$ cat config.mk
export PLATFORM = asap7
export DESIGN_NAME = onehot_mask_builder_flat
export DESIGN_NICKNAME = d
export VERILOG_FILES = /design/src/rtl/onehot_mask_builder_if.sv /design/src/rtl/onehot_mask_builder.sv /design/src/flat_wrapper.sv
export SDC_FILE = /design/constraint.sdc
export NUM_CORES = 1
export LEC_CHECK = 0
export BUFFER_PORTS_ARGS = -buffer_cell BUFx4_ASAP7_75t_R
export CORE_MARGIN = 1.2
export CORE_UTILIZATION = 40
export CORNER = BC
export CTS_CLUSTER_DIAMETER = 30
export DETAILED_ROUTE_END_ITERATION = 6
export HOLD_SLACK_MARGIN = 12.0
export SYNTH_ARGS = -nofsm -noshare
export SYNTH_HDL_FRONTEND = slang
export SYNTH_SLANG_ARGS = --single-unit
export TNS_END_PERCENT = 20
$ cat constraint.sdc
# times in ps, capacitances in fF
create_clock -name clk -period 230 [get_ports clk]
set_input_delay 34.5 -clock clk [delete_from_list [all_inputs] [get_ports clk]]
set_output_delay 34.5 -clock clk [all_outputs]
set_load 5 [all_outputs]
$ cat src/rtl/onehot_mask_builder_if.sv
// Command/publish bundle for onehot_mask_builder: the command stream goes in,
// the committed mask with its popcount comes out.
interface onehot_mask_builder_if #(
   parameter int WIDTH = 4
);
   localparam int IW = $clog2(WIDTH);
   localparam int CW = $clog2(WIDTH + 1);

   // Both channels use valid/ready: a transfer happens on a rising clk edge
   // where valid && ready; the producer holds its payload stable until then.
   logic            in_valid;
   logic            in_ready;
   logic [1:0]      in_op;
   logic [IW-1:0]   in_idx;
   logic            out_valid;
   logic            out_ready;
   logic [WIDTH-1:0] out_mask;
   logic [CW-1:0]   out_count;
   logic            err;

   modport master (
      output in_valid, in_op, in_idx, out_ready,
      input  in_ready, out_valid, out_mask, out_count, err
   );

   modport slave (
      input  in_valid, in_op, in_idx, out_ready,
      output in_ready, out_valid, out_mask, out_count, err
   );
endinterface

$ cat src/rtl/onehot_mask_builder.sv
// Accumulates SET/CLEAR/FLUSH commands into a working mask and publishes it,
// with its population count, on COMMIT for the downstream priority decoder.
module onehot_mask_builder #(
   parameter int WIDTH = 4
) (
   input  logic                  clk,
   input  logic                  rst_n,
   onehot_mask_builder_if.slave  bus,
   output logic [0:0]            dbg_state
);
   localparam int IW = $clog2(WIDTH);
   localparam int CW = $clog2(WIDTH + 1);

   localparam logic [0:0] ST_BUILD = 1'b0;
   localparam logic [0:0] ST_HOLD  = 1'b1;

   localparam logic [1:0] OP_SET    = 2'b00;
   localparam logic [1:0] OP_CLEAR  = 2'b01;
   localparam logic [1:0] OP_COMMIT = 2'b10;
   localparam logic [1:0] OP_FLUSH  = 2'b11;

   localparam logic [IW:0] IDX_LIM = (IW + 1)'(WIDTH);

   logic [0:0]       state;
   logic [WIDTH-1:0] wmask;
   logic             out_valid_q;
   logic [WIDTH-1:0] out_mask_q;
   logic [CW-1:0]    out_count_q;
   logic             err_q;

   logic             accept;
   logic             idx_ok;
   logic [WIDTH-1:0] sel;

   function automatic logic [CW-1:0] popcount(input logic [WIDTH-1:0] v);
      logic [CW-1:0] c;
      c = '0;
      for (int i = 0; i < WIDTH; i++) begin
         c = c + CW'(v[i]);
      end
      return c;
   endfunction

   // in_ready is a pure function of state, so out_ready never reaches it.
   assign bus.in_ready  = (state == ST_BUILD);
   assign bus.out_valid = out_valid_q;
   assign bus.out_mask  = out_mask_q;
   assign bus.out_count = out_count_q;
   assign bus.err       = err_q;
   assign dbg_state     = state;

   always_comb begin
      accept = bus.in_valid && (state == ST_BUILD);
      // Indices past WIDTH-1 only exist when WIDTH is not a power of two.
      idx_ok = {1'b0, bus.in_idx} < IDX_LIM;
      sel    = {{(WIDTH-1){1'b0}}, 1'b1} << bus.in_idx;
   end

   always_ff @(posedge clk or negedge rst_n) begin
      if (!rst_n) begin
         state       <= ST_BUILD;
         wmask       <= '0;
         out_valid_q <= 1'b0;
         out_mask_q  <= '0;
         out_count_q <= '0;
         err_q       <= 1'b0;
      end else begin
         err_q <= 1'b0;
         case (state)
            ST_BUILD: begin
               if (accept) begin
                  case (bus.in_op)
                     OP_SET: begin
                        if (idx_ok) wmask <= wmask | sel;
                        else        err_q <= 1'b1;
                     end
                     OP_CLEAR: begin
                        if (idx_ok) wmask <= wmask & ~sel;
                        else        err_q <= 1'b1;
                     end
                     OP_COMMIT: begin
                        out_mask_q  <= wmask;
                        out_count_q <= popcount(wmask);
                        out_valid_q <= 1'b1;
                        wmask       <= '0;
                        state       <= ST_HOLD;
                     end
                     OP_FLUSH: begin
                        wmask <= '0;
                     end
                     default: begin
                        wmask <= wmask;
                     end
                  endcase
               end
            end
            ST_HOLD: begin
               // out_mask/out_count stay put after the handshake; consumers qualify with out_valid.
               if (out_valid_q && bus.out_ready) begin
                  out_valid_q <= 1'b0;
                  state       <= ST_BUILD;
               end
            end
            default: begin
               state <= ST_BUILD;
            end
         endcase
      end
   end
endmodule

$ cat src/flat_wrapper.sv
// flat-port wrapper written by rule: the top's interface ports become plain ports
module onehot_mask_builder_flat 
#(
   parameter int WIDTH = 4
)
  (clk, rst_n, dbg_state, bus_in_valid, bus_in_op, bus_in_idx, bus_out_ready, bus_in_ready, bus_out_valid, bus_out_mask, bus_out_count, bus_err);
  onehot_mask_builder_if #(.WIDTH(WIDTH)) bus_i ();
  input  logic clk;
  input  logic rst_n;
  output logic [0:0] dbg_state;
  input wire logic [$bits(bus_i.in_valid)-1:0] bus_in_valid;
  input wire logic [$bits(bus_i.in_op)-1:0] bus_in_op;
  input wire logic [$bits(bus_i.in_idx)-1:0] bus_in_idx;
  input wire logic [$bits(bus_i.out_ready)-1:0] bus_out_ready;
  output wire logic [$bits(bus_i.in_ready)-1:0] bus_in_ready;
  output wire logic [$bits(bus_i.out_valid)-1:0] bus_out_valid;
  output wire logic [$bits(bus_i.out_mask)-1:0] bus_out_mask;
  output wire logic [$bits(bus_i.out_count)-1:0] bus_out_count;
  output wire logic [$bits(bus_i.err)-1:0] bus_err;
  assign bus_i.in_valid = bus_in_valid;
  assign bus_i.in_op = bus_in_op;
  assign bus_i.in_idx = bus_in_idx;
  assign bus_i.out_ready = bus_out_ready;
  assign bus_in_ready = bus_i.in_ready;
  assign bus_out_valid = bus_i.out_valid;
  assign bus_out_mask = bus_i.out_mask;
  assign bus_out_count = bus_i.out_count;
  assign bus_err = bus_i.err;
  onehot_mask_builder #(.WIDTH(WIDTH)) u_core (.clk(clk), .rst_n(rst_n), .bus(bus_i), .dbg_state(dbg_state));
endmodule
==> results of run 1 <==
[how the worst min path moves through the flow]
stage	from	to	slack, ps	cells after the start
2_1_floorplan	rst_n	u_core.bus.out_count[0]	18	0
3_3_place_gp	u_core.bus.out_valid	u_core.bus.out_valid	40	1
3_5_place_dp	u_core.bus.out_valid	u_core.bus.out_valid	40	1
4_1_cts	bus_in_idx[0]	u_core.wmask[0]	15	2
5_1_grt	bus_in_idx[0]	u_core.wmask[0]	14	2
6_report	rst_n	u_core.bus.out_count[0]	15	2
[metal layers]
layer / routed length [um] / up-vias / share of wire, %
M1: - / 281 / -
M2: 61 / 380 / 38
M3: 80 / 27 / 50
M4: 9 / 13 / 5.6
M5: 9 / 0 / 5.6
M6: 0 / 0 / 0
M7: 0 / - / 0
[critical path, delay by kind of cell, from the launching register on]
kind	cells	cell delay, ps
adder cells (fa/ha/maj)	1	57
flip-flops	1	57
AND/OR/NAND/NOR	2	47
AO/OA/AOI/OAI	1	17
buffers and inverters	1	10
[cell type report]
cell class,instances,area (um^2),area share [%]
Clock buffer,4,0.2916,2.169
Inverter,15,0.6561,4.881
Multi-Input combinational cell,41,4.097,30.48
Sequential cell,13,4.928,36.66
Tap cell,36,1.050,7.809
Tie cell,14,0.6124,4.555
Timing Repair Buffer,18,1.808,13.45
[flip-flops by register name, summed over array words and instances (netlist names)]
name / count
u_core.bus.out_mask: 4
u_core.bus.out_valid: 1
u_core.bus.out_count: 3
u_core.dbg_state: 1
u_core.wmask: 4
[report_power, final]
part	internal, W	switching, W	total, W
Sequential	0.000114	0.0000202	0.000134
Combinational	0.0000894	0.0000988	0.000188
Clock	0.0000231	0.0000268	0.0000500
Total	0.000226	0.000146	0.000372
[Yosys cell counts, drive strengths merged, types with 2 or more instances]
library cell	number	area, um^2
INV	15	0.6561
OAI21	2	0.2333
OR4	2	0.2187
AND3	3	0.2624
OA21	4	0.4082
NAND2	8	0.6998
AND2	2	0.2333
OR5	2	0.2333
DFFASRHQN	13	4.928
BUF	3	0.3062
AO21	13	1.152
[per-stage QoR]
step           power (W)  setup WS [ps]  hold slack [ps]  area, um^2
6_report       0.0003723          37.01            15.02       13.44
4_1_cts        0.0003752          36.04            14.68       13.44
3_3_place_gp   0.0003254          44.45            39.85       13.08
5_1_grt        0.0003864          29.02            14.41       13.44
2_1_floorplan  0.0002646          47.92            17.60       10.60
3_5_place_dp   0.0003265          38.90            39.60       13.08
[timing repair]
action	4_1_cts	5_1_grt
hold buffers	1	0
gates resized for setup	0	0
endpoints found under the hold margin	13	0
endpoints found under the setup margin	0	0
[cells by family after synthesis]
family          Yosys count
fa+ha+maj                 1
xor+xnor                  1
compound gates           20
buf+inv                  18
flops                    13
other cells               2
simple gates             19
==> impl_metrics.tcl, run 1 <==
set metrics [dict create \
    status "finished, final reports clean" \
    relSlewSlack_pct 81.13 \
    r2r_cells 5 \
    layout_common_cells "BUFx4, INVx1, DFFASRHQNx1, TIEHIx1, AO21x1" \
    startpoint "u_core.wmask[1]" \
    grt_pass1_vias 704 \
    start_kind "flop" \
    port_buffers 17 \
    vias 701 \
    max_freq_mhz 5182 \
    final_util_pct 55.68 \
    synth_compound_area_share_pct 18.96 \
    clk_latency_ps 30 \
    synthArstFlopShare_pct 100.0 \
    critical_path_class "flop to flop" \
    r2r_slack_ps 37 \
    yosys.area_share.simple_pct 18.09 \
    num_antenna_cells 0 \
    routed_wl_um 161 \
    grt_util_m4_pct 1.086 \
    cts_sinks 13 \
    ys.flop_type "DFFASRHQNx1" \
    cts_tree "done" \
    grt_use_m2_pct 7.672 \
    cp_slowest_stage_delay_ps 57 \
    dp_hpwl_um 134.9 \
    syn_area_um2 10.08 \
    cts_buffer_depth 2 \
    cts_root_buf "BUFx2" \
    worst_pin_slew_ps 60.38 \
    endpoint_kind "flop" \
    layout_commonest_cell "BUFx4" \
    track_usage_pct 3.966 \
    die_w_um 7.418 \
    synth_cell_type_count 23 \
    place_inst 136 \
    hold_class "input port to async pin" \
    grt_pass1_wl_um 292 \
    crit_end "u_core.bus.out_count[1]" \
    dieHeight_um 7.418 \
    drc 0 \
    fill_cells 143 \
    design.core.area_um2 24.14 \
    finalHoldViolCount 0 \
    initialDrtViolationCount 29 \
    synthesis.instances 74 \
    grt_max_degree 14 \
    r2r_start "u_core.wmask[1]" \
    via_per_inst 4.972 \
    rsz0062_at_grt "no" \
    synth_comb_area_leader "compound AO/OA/AOI/OAI gates" \
    drv_cap 0 \
    synthXorXnorAreaFrac_pct 1.592 \
    finalCritPeriodShare_pct 83.91 \
    crit_fanout 4 \
    start_util_pct 41.73 \
    dr.pass1.iters 2 \
    p_per_area_mw_per_mm2 27690 \
    cts_setup_buffers 0 \
    max-vdd-ir-drop_mv 8.797 \
    gp_congestion 0.4725 \
    p_leak_nw 6.120 \
    ys_seq_area_share_pct 48.91 \
    drive_above_1_share_pct 29.52 \
    path_cells "FAx1 > INVx1 > OR4x2 > AND3x1 > AO21x2" \
    syn_to_final_growth_pct 33.43 \
    avgRoutedWirePerCell_um 1.142 \
    clk_pin_slew_ps 17 \
    nets 115 \
    setup-violations-final 0 \
    ant_nets 0 \
    cpMaxStageDelayCell "FAx1" \
    required_ps 257 \
    rr_endpoint "u_core.bus.out_count[1]" \
    syn_area_per_cell_um2 0.1361 \
    post-route-min-period_ps 193.0 \
    ys_warn_count 1 \
    final_cells 141 \
    rows 18 \
    cts_max_level 1 \
    synthAdderAreaFrac_pct 2.026 \
    slew_viol_final 0 \
    fin_tns_setup_ps 0 \
    synth-seq-cells 13 \
    numCtsBuffers 3 \
    gr-usage-m3_pct 8.209 \
    top_usage_layer "M3" \
    top_level_ports 19 \
    overflow 0 \
    clock_skew_ps 1.993 \
    die_area_um2 55.03 \
    critPathArrivalTime_ps 220 \
]
No activity file was read; power rests on OpenSTA's default activity.
==> inputs of run 2 (changes only) <==
ABC_AREA = 1   (was not set)
clock period = 200 ps   (was 230 ps; I/O delays follow)
==> run 2 against run 1 <==
Register-to-register slack got worse by 5 ps; global-route usage grew 0.069 points; final cell count increased by 11%; critical path type unchanged; largest cell class is now multi-input combinational cells.
==> impl_metrics.tcl, run 2 <==
set metrics [dict create \
    ys.flop_type "DFFASRHQNx1" \
    endpoint_kind "flop" \
    p_leak_nw 7.349 \
    yosysMostFrequentCell "NAND2x1" \
    cp_top_family "flip-flops" \
    rsz0062_at_grt "no" \
    ys_warn_count 1 \
    dp_hpwl_um 151.7 \
    ys_seq_area_share_pct 40.97 \
    avgRoutedWirePerCell_um 1.108 \
    cts_root_buf "BUFx2" \
    synth.top_cells.by_count "NAND2x1, DFFASRHQNx1, INVx1" \
    critPathMostFrequentCell "NAND2x1" \
    layout_common_cells "BUFx4, NAND2x1, INVx1, DFFASRHQNx1, TIEHIx1" \
    num_antenna_cells 0 \
    grt_max_degree 14 \
    ant_nets 0 \
    rows 19 \
    die_w_um 7.883 \
    worst_pin_slew_ps 70.93 \
    vias 730 \
    synth-seq-cells 13 \
    status "finished, final reports clean" \
    layout_commonest_cell "BUFx4" \
    fin_tns_setup_ps 0 \
    clock_skew_ps 2.031 \
    routed_wl_um 174 \
    finalCritPeriodShare_pct 84.10 \
    synthesis.instances 85 \
    path_cells "FAx1 > BUFx3 > NAND2x1 > NOR2x1 > OAI21x1 > NAND2x1" \
    start_util_pct 43.42 \
    overflow 0 \
    port_buffers 17 \
    via_per_inst 4.650 \
    nets 129 \
    syn_area_per_cell_um2 0.1415 \
    dp_slack_ps 34.86 \
    synthArstFlopShare_pct 100.0 \
    synth_top_area_share_pct 40.97 \
    clk_latency_ps 30 \
    track_usage_pct 4.034 \
    timing.final.ws_setup_ps 31.80 \
    initialDrtViolationCount 8 \
    cts_buffer_depth 2 \
    cpMaxStageDelayCell "DFFASRHQNx1" \
    relSlewSlack_pct 77.83 \
    cts_sinks 13 \
    dieHeight_um 7.883 \
    cts_tree "done" \
    critical_path_class "flop to flop" \
    slew_viol_final 0 \
    max_freq_mhz 5945 \
    syn_area_um2 12.03 \
    required_ps 217 \
    die_area_um2 62.14 \
    cts_setup_buffers 0 \
    drv_cap 0 \
    dr.pass1.iters 2 \
    clk_pin_slew_ps 17 \
    post-route-min-period_ps 168.2 \
    synth_cell_type_count 20 \
    crit_fanout 4 \
    finalHoldViolCount 0 \
    design.core.area_um2 27.70 \
    drive_above_1_share_pct 31.09 \
    cp_slowest_stage_delay_ps 61 \
    cts_resized 0 \
    numCtsBuffers 3 \
    yosysTopAreaCell "DFFASRHQNx1" \
    grt_pass1_wl_um 305 \
    syn_to_final_growth_pct 29.58 \
    critPathBufInv 1 \
    drc 0 \
    cts_max_level 1 \
    hold_class "input port to flop" \
    p_per_area_mw_per_mm2 38120 \
    max-vdd-ir-drop_mv 11.92 \
    critPathArrivalTime_ps 186 \
    synth.area.top_cells "DFFASRHQNx1, NAND2x1, OAI21x1, NAND2x2, NOR2x1" \
    start_kind "flop" \
    gp_congestion 0.4521 \
    setup-violations-final 0 \
    top_level_ports 19 \
    finalPower_w 0.0005941 \
    grt_pass1_vias 733 \
]
-- run 2: cell count changes after synthesis, moves of 4 or more --
| cell | change |
|---|---|
| AO21x1 | -10 |
| OAI21x1 | +9 |
| NAND2x1 | +8 |
| NAND2x2 | +6 |
| NOR2x1 | +6 |
| OA21x2 | -4 |
-- run 2: layout make-up --
class                           count  area (um^2)
Clock buffer                        4       0.2916
Fill cell                         165        12.12
Inverter                           15       0.6853
Multi-Input combinational cell     53        5.992
Sequential cell                    13        4.928
Tap cell                           38        1.108
Tie cell                           14       0.6124
Timing Repair Buffer               20        1.968
-- run 2: kinds of logic (layout without fill, tap and decap cells) --
| family | count (synthesis) | in the layout | share of synthesized area (%) |
|---|---|---|---|
| AND/OR/NAND/NOR | 37 | 37 | 33.70 |
| AO/OA/AOI/OAI | 14 | 14 | 13.09 |
| flip-flops | 13 | 13 | 40.97 |
| adder cells (fa/ha/maj) | 1 | 1 | 1.697 |
| XOR/XNOR | 1 | 1 | 1.333 |
| other | 2 | 14 | 0.7273 |
| buffers and inverters | 17 | 39 | 8.485 |
-- run 2: power breakdown --
part | internal (W) | switching [W] | total [W]
clock network | 0.0000266 | 0.0000313 | 0.0000579
logic | 0.000149 | 0.000198 | 0.000347
registers | 0.000148 | 0.0000413 | 0.000190
-- run 2: final timing paths --
| path | startpoint | endpoint | slack [ps] | cells past startpoint |
|---|---|---|---|---|
| min in group asynchronous | rst_n | u_core.dbg_state | 27 | 3 |
| max in group asynchronous | rst_n | u_core.bus.out_count[2] | 161 | 3 |
| hold / removal | bus_out_ready | u_core.dbg_state | 20 | 3 |
| setup reg to reg | u_core.wmask[1] | u_core.bus.out_count[1] | 32 | 6 |
| setup / recovery | u_core.wmask[1] | u_core.bus.out_count[1] | 32 | 6 |
| hold reg to reg | u_core.bus.out_mask[2] | u_core.bus.out_mask[2] | 39 | 1 |
-- run 2: repair_timing --
item	CTS	global route
endpoints found under the setup margin	0	0
hold buffers	2	0
endpoints found under the hold margin	13	0
-- run 2: layer usage --
layer	global-route usage [%]	vias to the layer above	routed length, um
M7	0	-	0
M6	0	0	0
M5	2.966	0	14
M4	1.515	14	14
M3	8.071	32	86
M2	7.368	379	58
M1	-	305	-
-- run 2: worst register-to-register path, stage by stage (launching register included) --
cell	delay (ps)
DFFASRHQNx1	61
FAx1	37
BUFx3	22
NAND2x1	9
NOR2x1	10
OAI21x1	9
NAND2x1	9
-- run 2: per-stage QoR --
step | util [%] | instance area [um^2] | hold WS (ps) | instances
after global routing | 56.26 | 15.59 | 19.30 | 157
final | 56.26 | 15.59 | 19.87 | 157
after detailed placement | 54.68 | 15.15 | 38.84 | 151
after global placement | 54.68 | 15.15 | 38.10 | 151
after CTS | 56.26 | 15.59 | 19.89 | 157
after floorplan | - | 12.55 | 13.10 | 97
==> inputs of run 3 (changes only) <==
ABC_AREA = 0   (was 1)
PLACE_DENSITY = 0.66   (was not set)
clock period = 147 ps   (was 200 ps; I/O delays follow)
==> run 3 against run 2 <==
The run now ends with negative setup slack unresolved; combinational power shrank 5%; hold slack lost 6.7 ps; final cell count shrank 4.5%; first-iteration DRC count grew 38%; fmax shrank 1.0%; non-clock buffer count grew 7; sequential power grew 9%; global-route usage grew 0.16 points; total power grew 3.1%; clock-buffer cell count is the same; critical path type unchanged; highest routed layer unchanged.
==> impl_metrics.tcl, run 3 (synthesized netlist as in run 1, its figures left out) <==
set metrics [dict create \
    status "finished with violations" \
    violations "negative setup slack" \
    drc 0 \
    cts_tree "done" \
    drive_above_1_share_pct 36.84 \
    clock_skew_ps 1.891 \
    avgRoutedWirePerCell_um 1.160 \
    r2r_slack_ps -23 \
    numCtsBuffers 3 \
    clk_latency_ps 30 \
    design.core.area_um2 24.14 \
    endpoint_kind "flop" \
    max_freq_mhz 5885 \
    cts_sinks 13 \
    die_area_um2 55.03 \
    hold_class "input port to flop" \
    syn_to_final_growth_pct 42.11 \
    p_leak_nw 7.047 \
    nets 124 \
    layout_commonest_cell "BUFx4" \
    grt_pass1_wl_um 306 \
    relSlewSlack_pct 87.09 \
    via_per_inst 4.800 \
    grt_max_degree 14 \
    final_cells 150 \
    finalHoldViolCount 0 \
    start_kind "flop" \
    finalCritPeriodShare_pct 115.6 \
    clk_pin_slew_ps 17 \
    port_buffers 17 \
    num_antenna_cells 0 \
    place_inst 141 \
    p_sw_w 0.0002369 \
    routed_wl_um 174 \
    cts_root_buf "BUFx2" \
    rsz0062_at_grt "yes" \
    critical_path_class "flop to flop" \
    vias 720 \
    internal-power_w 0.0003755 \
    p_clk_share_pct 12.7 \
    top_level_ports 19 \
    dieHeight_um 7.418 \
    layout_common_cells "BUFx4, INVx1, DFFASRHQNx1, TIEHIx1, AO21x1" \
    power_switching_share_pct 38.68 \
    gp_congestion 0.4526 \
    cts_max_level 1 \
    grt_pass1_vias 743 \
    track_usage_pct 4.195 \
    crit_fanout 3 \
    critPathArrivalTime_ps 196 \
    timing.final.ws_setup_ps -22.92 \
    drv_cap 0 \
    max-vdd-ir-drop_mv 14.48 \
    required_ps 174 \
    start_util_pct 41.73 \
    setup-violations-final 7 \
    seqPwrFrac_pct 33.8 \
    p_per_area_mw_per_mm2 42770 \
    whs_ps 13.17 \
    slew_viol_final 0 \
    dp_hpwl_um 140 \
    die_w_um 7.418 \
    overflow 0 \
    rows 18 \
    cts_buffer_depth 2 \
    initialDrtViolationCount 11 \
    post-route-min-period_ps 169.9 \
    place_area_um2 13.57 \
    worst_pin_slew_ps 41.31 \
    ant_nets 0 \
    design_area_um2 14.32 \
    p_comb_share_pct 53.5 \
    dr.pass1.iters 2 \
]
[run 3: cell types whose count changed in the layout (fill, tap and decap cells not counted), moves of 3 or more]
cell     delta
NOR3x1      -3
NAND2x1     -8
OAI21x1     -9
BUFx3       +4
NAND2x2     -6
OA21x2      +4
NOR2x1      -6
AO21x1     +10
[run 3: power groups by stage]
stage / sequential (W) / combinational, W / clock (W)
2_1_floorplan: 0.000217 / 0.000197 / 0
3_3_place_gp: 0.000210 / 0.000312 / 0
3_5_place_dp: 0.000210 / 0.000315 / 0
4_1_cts: 0.000208 / 0.000327 / 0.0000791
5_1_grt: 0.000210 / 0.000342 / 0.0000844
6_report: 0.000207 / 0.000328 / 0.0000778
[run 3: area by class of cell]
type	count	area (um^2)
fill	145	9.827
sequential	13	4.928
multi-input combinational	41	4.112
timing repair buffer	27	2.654
tap	36	1.050
inverter	15	0.6707
tie	14	0.6124
clock buffer	4	0.2916
[run 3: path summary, 6_finish.rpt]
path                                           start  cells past startpoint                      end
worst max-delay path                 u_core.wmask[0]                      6  u_core.bus.out_count[1]
worst min-delay path                   bus_in_idx[0]                      3          u_core.wmask[0]
worst max register to register       u_core.wmask[0]                      6  u_core.bus.out_count[1]
worst min register to register  u_core.bus.out_valid                      1     u_core.bus.out_valid
max in group asynchronous                      rst_n                      3     u_core.bus.out_valid
min in group asynchronous                      rst_n                      3   u_core.bus.out_mask[2]
[run 3: critical path, stage by stage, from the launching register on]
cell,delay [ps]
DFFASRHQNx1,51
FAx1,31
BUFx3,19
INVx2,5
OR4x2,29
AND3x1,14
AO21x2,17
[run 3: metal layers]
metal | track usage [%] | up-vias | routed length [um]
M3 | 8.264 | 29 | 86
M5 | 2.895 | 0 | 12
M6 | 0 | 0 | 0
M7 | 0 | - | 0
M2 | 8.138 | 381 | 63
M1 | - | 299 | -
M4 | 1.303 | 11 | 12
[run 3: through the flow]
step                       power, W  utilization (%)  setup TNS (ps)  setup slack [ps]
after floorplan           0.0004140                -          -130.9            -31.87
after detailed placement  0.0005250            56.22          -91.35            -27.97
after global placement    0.0005216            56.22          -90.05            -26.80
after CTS                 0.0006136            59.18          -69.54            -22.30
final                     0.0006124            59.30          -68.56            -22.92
after global routing      0.0006360            59.30          -96.98            -26.66
[run 3: what timing repair did]
item | 4_1_cts | 5_1_grt
pin swaps | 2 | 1
resized for setup | 3 | 1
setup buffers | 1 | 0
cloned | 0 | 0
endpoints found under the setup margin | 8 | 8
hold buffers | 4 | 0
endpoints found under the hold margin | 15 | 0
